<file path="src/rtl/max_return_counter.sv">
// Per-axis peak tracker: records the brightest ADC sample of a servo sweep,
// counts steps taken since that peak, then requests return steps back to it.
module max_return_counter #(
  parameter int unsigned CNT_W  = 9,
  parameter int unsigned DATA_W = 8,
  parameter int unsigned HYST   = 0
) (
  input  logic              CLK,
  input  logic              RESET,
  input  logic              START,
  input  logic              STEP_EN,
  input  logic [DATA_W-1:0] ADC_DATA,
  input  logic              ADC_VALID,
  input  logic              MC,
  input  logic              RET_STEP,
  output logic              CNT_RU,
  output logic              DONE,
  output logic [DATA_W-1:0] MAX_VAL,
  output logic [CNT_W-1:0]  COUNT,
  output logic              OVF
);

  localparam int unsigned CMP_W = DATA_W + 1;

  localparam logic [1:0] S_IDLE   = 2'd0;
  localparam logic [1:0] S_SWEEP  = 2'd1;
  localparam logic [1:0] S_RETURN = 2'd2;
  localparam logic [1:0] S_FIN    = 2'd3;

  localparam logic [CNT_W-1:0] CNT_MAX = '1;

  logic [1:0]        state_q, state_d;
  logic [CNT_W-1:0]  count_q, count_d;
  logic [DATA_W-1:0] max_q, max_d;
  logic              ovf_q, ovf_d;
  logic              cnt_ru_q, cnt_ru_d;
  logic              done_q, done_d;
  logic              new_peak_c;

  // Threshold is widened by one bit so MAX_VAL+HYST can never wrap.
  always_comb begin
    new_peak_c = ADC_VALID &&
                 ({1'b0, ADC_DATA} > ({1'b0, max_q} + CMP_W'(HYST)));
  end

  // Next-state, counter and peak update.
  always_comb begin
    state_d = state_q;
    count_d = count_q;
    max_d   = max_q;
    ovf_d   = ovf_q;
    if (START) begin
      state_d = S_SWEEP;
      count_d = '0;
      max_d   = '0;
      ovf_d   = 1'b0;
    end else begin
      case (state_q)
        S_SWEEP: begin
          if (new_peak_c) begin
            // Sample belongs to the pre-step position, so a concurrent step counts as one.
            max_d   = ADC_DATA;
            count_d = STEP_EN ? CNT_W'(1) : '0;
          end else if (STEP_EN) begin
            if (count_q == CNT_MAX) begin
              ovf_d = 1'b1;
            end else begin
              count_d = count_q + CNT_W'(1);
            end
          end
          if (MC) begin
            state_d = (count_d != '0) ? S_RETURN : S_FIN;
          end
        end
        S_RETURN: begin
          if (RET_STEP) begin
            count_d = count_q - CNT_W'(1);
            if (count_q == CNT_W'(1)) begin
              state_d = S_FIN;
            end
          end
        end
        S_FIN:   state_d = S_IDLE;
        default: state_d = S_IDLE;
      endcase
    end
    cnt_ru_d = (state_d == S_RETURN);
    done_d   = (state_d == S_FIN);
  end

  always_ff @(posedge CLK) begin
    if (RESET) begin
      state_q  <= S_IDLE;
      count_q  <= '0;
      max_q    <= '0;
      ovf_q    <= 1'b0;
      cnt_ru_q <= 1'b0;
      done_q   <= 1'b0;
    end else begin
      state_q  <= state_d;
      count_q  <= count_d;
      max_q    <= max_d;
      ovf_q    <= ovf_d;
      cnt_ru_q <= cnt_ru_d;
      done_q   <= done_d;
    end
  end

  assign CNT_RU  = cnt_ru_q;
  assign DONE    = done_q;
  assign MAX_VAL = max_q;
  assign COUNT   = count_q;
  assign OVF     = ovf_q;

endmodule

</file>
<file path="config.mk">
export PLATFORM = asap7
export DESIGN_NAME = max_return_counter
export DESIGN_NICKNAME = d
export VERILOG_FILES = /design/src/rtl/max_return_counter.sv
export SDC_FILE = /design/constraint.sdc
export NUM_CORES = 1
export LEC_CHECK = 0
export ABC_AREA = 1
export BUFFER_PORTS_ARGS = -buffer_cell BUFx4_ASAP7_75t_R
export CAP_MARGIN = 20
export CELL_PAD_IN_SITES_DETAIL_PLACEMENT = 1
export CELL_PAD_IN_SITES_GLOBAL_PLACEMENT = 1
export CORE_ASPECT_RATIO = 1.1
export CORE_MARGIN = 1
export CORE_UTILIZATION = 30
export CORNER = BC
export CTS_CLUSTER_DIAMETER = 15
export DETAILED_ROUTE_END_ITERATION = 8
export HOLD_SLACK_MARGIN = 3.0
export PLACE_DENSITY_LB_ADDON = 0.1
export SLEW_MARGIN = 20
export SYNTH_ARGS = -nofsm -noshare
export SYNTH_HDL_FRONTEND = slang
export SYNTH_SLANG_ARGS = --single-unit
</file>
<file path="constraint.sdc">
# times in ps, capacitances in fF
create_clock -name CLK -period 370 [get_ports CLK]
set_input_delay 74 -clock CLK [delete_from_list [all_inputs] [get_ports CLK]]
set_output_delay 74 -clock CLK [all_outputs]
set_load 2 [all_outputs]
</file>
==> impl_metrics.toml, run 1 <==
[clocking]
clkSinkCount = 22
cts_root_buf = "BUFx2"
cts_max_path_buffers = 2
post-cts-setup-buffers = 0
cts_tree = "done"
cts.hold.buffers_added = 0
path_clk_slew_ps = 32
clock_latency_ps = 38
cts_made_buffers = 3
cts.htree.levels = 1
cts-resized-gates = 0

[global_routing]
grt_max_degree = 17
grt_pass1_wl_um = 1060
globalRouteTotalUtil_pct = 5.57
overflow = 0
grt_pass1_vias = 2235

[finish]
area_delta_synth_final_pct = 16.3
antennaDiodeCount = 0
final_nets = 313
drive_gt1_share_pct = 27.6
fin_cells = 373

[place]
routabilityCongestion = 0.495
io_buffers = 34
dp_cells = 369
dpl.hpwl_um = 526

[floorplanning]
row_count = 38
die_x_um = 11.6
core_region_area_sq_um = 98.1
dieArea_sq_um = 146
chipHeight_um = 12.6
ios = 35
start_util_pct = 31.1

[timing]
tns_ps = 0
rsz0062_at_grt = "no"
setup_viol = 0
finalHoldViolations = 0
fin_skew_ps = 3.42
fmax_mhz = 3750
tightest_slew_ps = 73.2
slew_headroom_pct = 77.1
min_period_over_period_pct = 72.1
slew_violations = 0
fin_crit_ps = 267
hold_ws_ps = 44.5

[logic_synthesis]
synth_nets = 285
ys_seq_elements = 22
netlist_instances = 270
yosysUniqueCellTypes = 31
yosysWarnings = 1
yosysSeqAreaShare_pct = 21.0
synth_area_per_cell_sq_um = 0.113
syn_area_sq_um = 30.5

[pwr]
p_leak_nw = 22.1
cellPowerDensity_nw_per_um2 = 5970
vdd_ir_drop_max_mv = 1.26
p_total_w = 0.000212

[drt]
drtPass1Iterations = 2
drt_iter0_markers = 20
routed_wire_length_per_instance_um = 1.70
wl_um = 633
routed_via_density = 5.70
ant_nets = 0
via_count = 2126
drc = 0

[critical_path]
cp-end-kind = "flop"
path_class = "reg2reg"
cp.arrival_ps = 297
max_stage_delay_ps = 68
worst_ep_required_time_ps = 401
cp_max_fo = 9
start_kind = "flop"
cp_slowest_cell = "DFFHQNx1"
path_cells = "NOR2x1, NAND2x1, NOR2x1, AOI21x1, NAND2x1, XOR2x2, NAND2x1, NAND2x1, NOR2x1, AOI21x1, OAI21x1, NOR2x1"

[flow_run]
max_cap_viol_count = 0

[worst_hold_path]
hold_path.class = "in2reg"

[run_status]
status = "finished, final reports clean"
[critical path, delay by kind of cell, from the launching register on]
family / cells / cell delay (ps)
AO/OA/AOI/OAI: 3 / 40
XOR/XNOR: 1 / 27
flip-flops: 1 / 68
AND/OR/NAND/NOR: 8 / 121
[synthesized netlist by cell type]
library cell | count | area [sq um]
OA211x2 | 10 | 1.17
OAI21x1 | 14 | 1.63
OAI22x1 | 2 | 0.292
NAND2x1 | 42 | 3.67
AND3x1 | 6 | 0.525
XNOR2x1 | 1 | 0.175
XNOR2x2 | 5 | 0.802
BUFx2 | 6 | 0.437
OA31x2 | 1 | 0.219
OA21x2 | 3 | 0.306
NAND3x1 | 6 | 0.962
AO21x1 | 15 | 1.31
XOR2x2 | 11 | 1.76
BUFx6f | 3 | 0.437
AND2x2 | 4 | 0.350
AND4x1 | 2 | 0.204
NAND2x2 | 3 | 0.437
AOI21x1 | 24 | 2.80
INVx2 | 2 | 0.117
NOR3x1 | 1 | 0.160
BUFx3 | 2 | 0.175
INVx1 | 42 | 1.84
DFFHQNx1 | 22 | 6.42
AOI22x1 | 1 | 0.146
INVx3 | 1 | 0.0729
NOR2x2 | 4 | 0.583
AOI221x1 | 1 | 0.204
AOI211x1 | 1 | 0.175
NOR2x1 | 32 | 2.80
OR4x1 | 2 | 0.204
AND5x1 | 1 | 0.117
[power breakdown]
part / switching (W) / internal, W
registers: 0.00000325 / 0.0000919
clock network: 0.0000314 / 0.0000176
logic: 0.0000388 / 0.0000288
[metal layers]
metal	GRT usage, %	vias to the layer above	wire length (um)
M7	0	-	0
M6	0	0	0
M5	1.96	0	24
M4	1.15	24	21
M3	11.6	50	314
M2	12.3	1134	272
M1	-	918	-
[cells by family after synthesis]
family / Yosys count / synth area share (%)
buffers and inverters: 56 / 10.1
AOI/OAI and AO/OA: 72 / 27.1
DFF: 22 / 21.0
xor gates and xnor gates: 17 / 8.99
and+or+nand+nor: 103 / 32.8
[sequential cells by signal, summed over array words and instances, names as in the netlist]
signal and flops:
MAX_VAL 8, CNT_RU 1, COUNT 9, DONE 1, state_q 2, OVF 1
[path summary, 6_finish.rpt]
kind / startpoint / endpoint / slack (ps) / depth (start not counted)
hold / removal: RESET / state_q[0]$_SDFF_PP0_ / 44 / 2
setup / recovery: COUNT[2]$_SDFFE_PP0P_ / CNT_RU$_SDFF_PP0_ / 103 / 12
setup reg to reg: COUNT[2]$_SDFFE_PP0P_ / CNT_RU$_SDFF_PP0_ / 103 / 12
hold reg to reg: OVF$_SDFFE_PP0P_ / OVF$_SDFFE_PP0P_ / 48 / 2
[cell type report]
| type | instances | area [sq um] |
|---|---|---|
| clock buffer | 4 | 0.335 |
| fill | 654 | 62.6 |
| inverter | 45 | 2.03 |
| multi-input combinational | 192 | 21.0 |
| sequential | 22 | 6.42 |
| tap | 76 | 2.22 |
| timing repair buffer | 34 | 3.47 |
[metrics by stage]
stage | setup WS (ps) | utilization [%] | cell area (sq um)
2_1_floorplan | 118 | - | 30.5
3_3_place_gp | 89.4 | 35.8 | 35.1
3_5_place_dp | 88.2 | 35.8 | 35.1
4_1_cts | 102 | 36.2 | 35.5
5_1_grt | 87.7 | 36.2 | 35.5
6_report | 103 | 36.2 | 35.5
[layout by cell type, fill, tap and decap left out, types with 4 or more instances in the layout]
master and instances:
INVx1 42, NAND2x1 42, BUFx4 34, NOR2x1 32, AOI21x1 24, DFFHQNx1 22
AO21x1 15, OAI21x1 14, XOR2x2 11, OA211x2 10, AND3x1 6, NAND3x1 6
XNOR2x2 5, AND2x2 4, NOR2x2 4
(Power assumes the default switching activity.)
==> run 2, diff against run 1 <==
ABC_AREA = 0   (was 1)
clock period = 260 ps   (was 370 ps; I/O delays follow)
==> run 2 against run 1 <==
Effect of this change: via count grew 5.1%; setup slack lost 65 ps; maximum frequency grew 20%; highest routed layer unchanged.
==> impl_metrics.toml, run 2 <==
[drt]
routed_via_density = 6.83
drt_iter0_markers = 29
via_count = 2234
ant_nets = 0
drtPass1Iterations = 4
drc = 0
wl_um = 677
routed_wire_length_per_instance_um = 2.07

[global_routing]
m2_usage_pct = 14.2
grt_max_degree = 16
overflow = 0
top_usage_layer = "M2"
grt_pass1_vias = 2143
grt_use_m4_pct = 1.67
grt_pass1_wl_um = 1080
globalRoutem3Util_pct = 13.7
globalRouteTotalUtil_pct = 6.43

[finish]
final_nets = 271
antennaDiodeCount = 0
fin_util_pct = 36.5
layout_commonest_cell = "BUFx4"
drive_gt1_share_pct = 42.4
fin_cells = 327
largest_reg_flops = 9
finalInstanceArea_sq_um = 32.0
area_delta_synth_final_pct = 18.2
mostFrequentLayoutCells = "34 x BUFx4, 25 x INVx1, 22 x DFFHQNx1"

[timing]
slew_violations = 0
fin_crit_ps = 222
slew_headroom_pct = 71.3
setup_viol = 0
finalHoldViolations = 0
fmax_mhz = 4510
tightest_slew_ps = 91.9
rsz0062_at_grt = "no"
tns_ps = 0
fin_skew_ps = 3.50
min_period_over_period_pct = 85.2

[critical_path]
max_stage_delay_ps = 58
r2r_start = "COUNT[1]$_SDFFE_PP0P_"
r2r_slack_ps = 38
worst_ep_required_time_ps = 292
start_kind = "flop"
path_delay_family = "simple AND/OR/NAND/NOR gates"
cp_slowest_cell = "DFFHQNx1"
cp-end-kind = "flop"
path_cells = "OR2x2, OR4x2, AND3x2, NAND3x1, AND5x1, AO211x2"
r2r-end = "CNT_RU$_SDFF_PP0_"
reg2reg_depth = 6
cp_max_fo = 6
critPathBufInv = 0
cp.arrival_ps = 254
path_class = "reg2reg"

[place]
dp_cells = 323
io_buffers = 34
routabilityCongestion = 0.570
dpl.hpwl_um = 517
place_area_sq_um = 31.7

[logic_synthesis]
ys_async_sr_fraction_pct = 0
synth_nets = 238
synth_top_area_share_pct = 23.7
yosysSeqAreaShare_pct = 23.7
synthFlopType = "DFFHQNx1"
netlist_top_cells_area = "DFFHQNx1 24%, OA211x2 7.3%, XNOR2x2 5.9%, OR3x1 5.8%, INVx1 4.0%"
yosysUniqueCellTypes = 41
netlist_instances = 223
ys_seq_elements = 22
synth_area_per_cell_sq_um = 0.121
syn_area_sq_um = 27.1
yosysMostFrequentCell = "INVx1"
yosysWarnings = 1
ys_top_cells_by_count = "25 x INVx1, 22 x DFFHQNx1, 18 x OR3x1, 17 x OA211x2, 12 x AO21x1"
yosysTopAreaCell = "DFFHQNx1"

[worst_hold_path]
hold_path.class = "reg2reg"
worstHoldStart = "OVF$_SDFFE_PP0P_"
holdPathStages = 1
hold_end = "OVF$_SDFFE_PP0P_"

[clocking]
cts-resized-gates = 0
post-cts-setup-buffers = 0
cts_root_buf = "BUFx2"
cts.htree.levels = 1
clock_latency_ps = 38
cts_made_buffers = 3
clkSinkCount = 22
cts_max_path_buffers = 2
cts.hold.buffers_added = 0
path_clk_slew_ps = 32
cts_tree = "done"

[floorplanning]
ios = 35
start_util_pct = 30.9
core_region_area_sq_um = 87.7
die_x_um = 11.1
row_count = 36
chipHeight_um = 12.0
dieArea_sq_um = 132

[run_status]
status = "finished, final reports clean"

[pwr]
cellPowerDensity_nw_per_um2 = 10200
vdd_ir_drop_max_mv = 2.30
p_leak_nw = 21.4
p_total_w = 0.000326

[flow_run]
max_cap_viol_count = 0
run 2: changes by cell type in the layout (fill, tap and decap cells not counted), moves of 10 or more:
| cell | previous run | this run |
|---|---|---|
| AOI21x1 | 24 | 9 |
| NOR2x1 | 32 | 10 |
| OR3x1 | 0 | 18 |
| XOR2x2 | 11 | 0 |
| OAI21x1 | 14 | 4 |
| NAND2x1 | 42 | 9 |
| INVx1 | 42 | 25 |
run 2: per-stage QoR:
stage / hold slack, ps / setup WS, ps
6_report: 37.8 / 38.4
4_1_cts: 38.1 / 37.6
2_1_floorplan: 35.3 / 35.1
5_1_grt: 41.1 / 30.0
3_5_place_dp: 36.5 / 9.75
3_3_place_gp: 36.2 / 13.3
run 2: layer usage:
metal	share of wire, %	wire length (um)
M2	41	279
M7	0	0
M3	51	343
M4	5.5	37
M5	2.5	17
M6	0	0
run 2: logic make-up (layout without fill, tap and decap cells):
group	Yosys count	count (layout)	share of synthesized area [%]
AND/OR/NAND/NOR	84	84	29.6
AO/OA/AOI/OAI	65	65	28.8
buffers and inverters	40	72	10.8
flip-flops	22	22	23.7
XOR/XNOR	11	11	6.57
adder cells (fa/ha/maj)	1	1	0.485
run 2: how the worst max path moves through the flow:
| stage | slack [ps] | start | endpoint | cells after the start |
|---|---|---|---|---|
| final | 38 | COUNT[1]$_SDFFE_PP0P_ | CNT_RU$_SDFF_PP0_ | 6 |
| after global routing | 30 | MAX_VAL[6]$_SDFFE_PP0P_ | state_q[0]$_SDFF_PP0_ | 6 |
| after CTS | 38 | MAX_VAL[6]$_SDFFE_PP0P_ | CNT_RU$_SDFF_PP0_ | 6 |
| after detailed placement | 10 | ADC_DATA[6] | state_q[0]$_SDFF_PP0_ | 7 |
| after global placement | 13 | ADC_DATA[6] | state_q[0]$_SDFF_PP0_ | 7 |
| after floorplan | 35 | ADC_DATA[6] | CNT_RU$_SDFF_PP0_ | 7 |
run 2: area by class of cell:
type | instances | area [sq um]
repair buffers | 43 | 4.32
fillers | 547 | 55.7
flip-flops and latches | 22 | 6.42
well taps | 72 | 2.10
clock buffers | 4 | 0.335
inverters | 25 | 1.09
multi-input cells | 161 | 17.7
run 2: power by group:
group	switching [W]	internal, W	total (W)
registers	0.00000583	0.000135	0.000140
clock network	0.0000452	0.0000251	0.0000703
logic	0.0000585	0.0000565	0.000115
total	0.000110	0.000216	0.000326
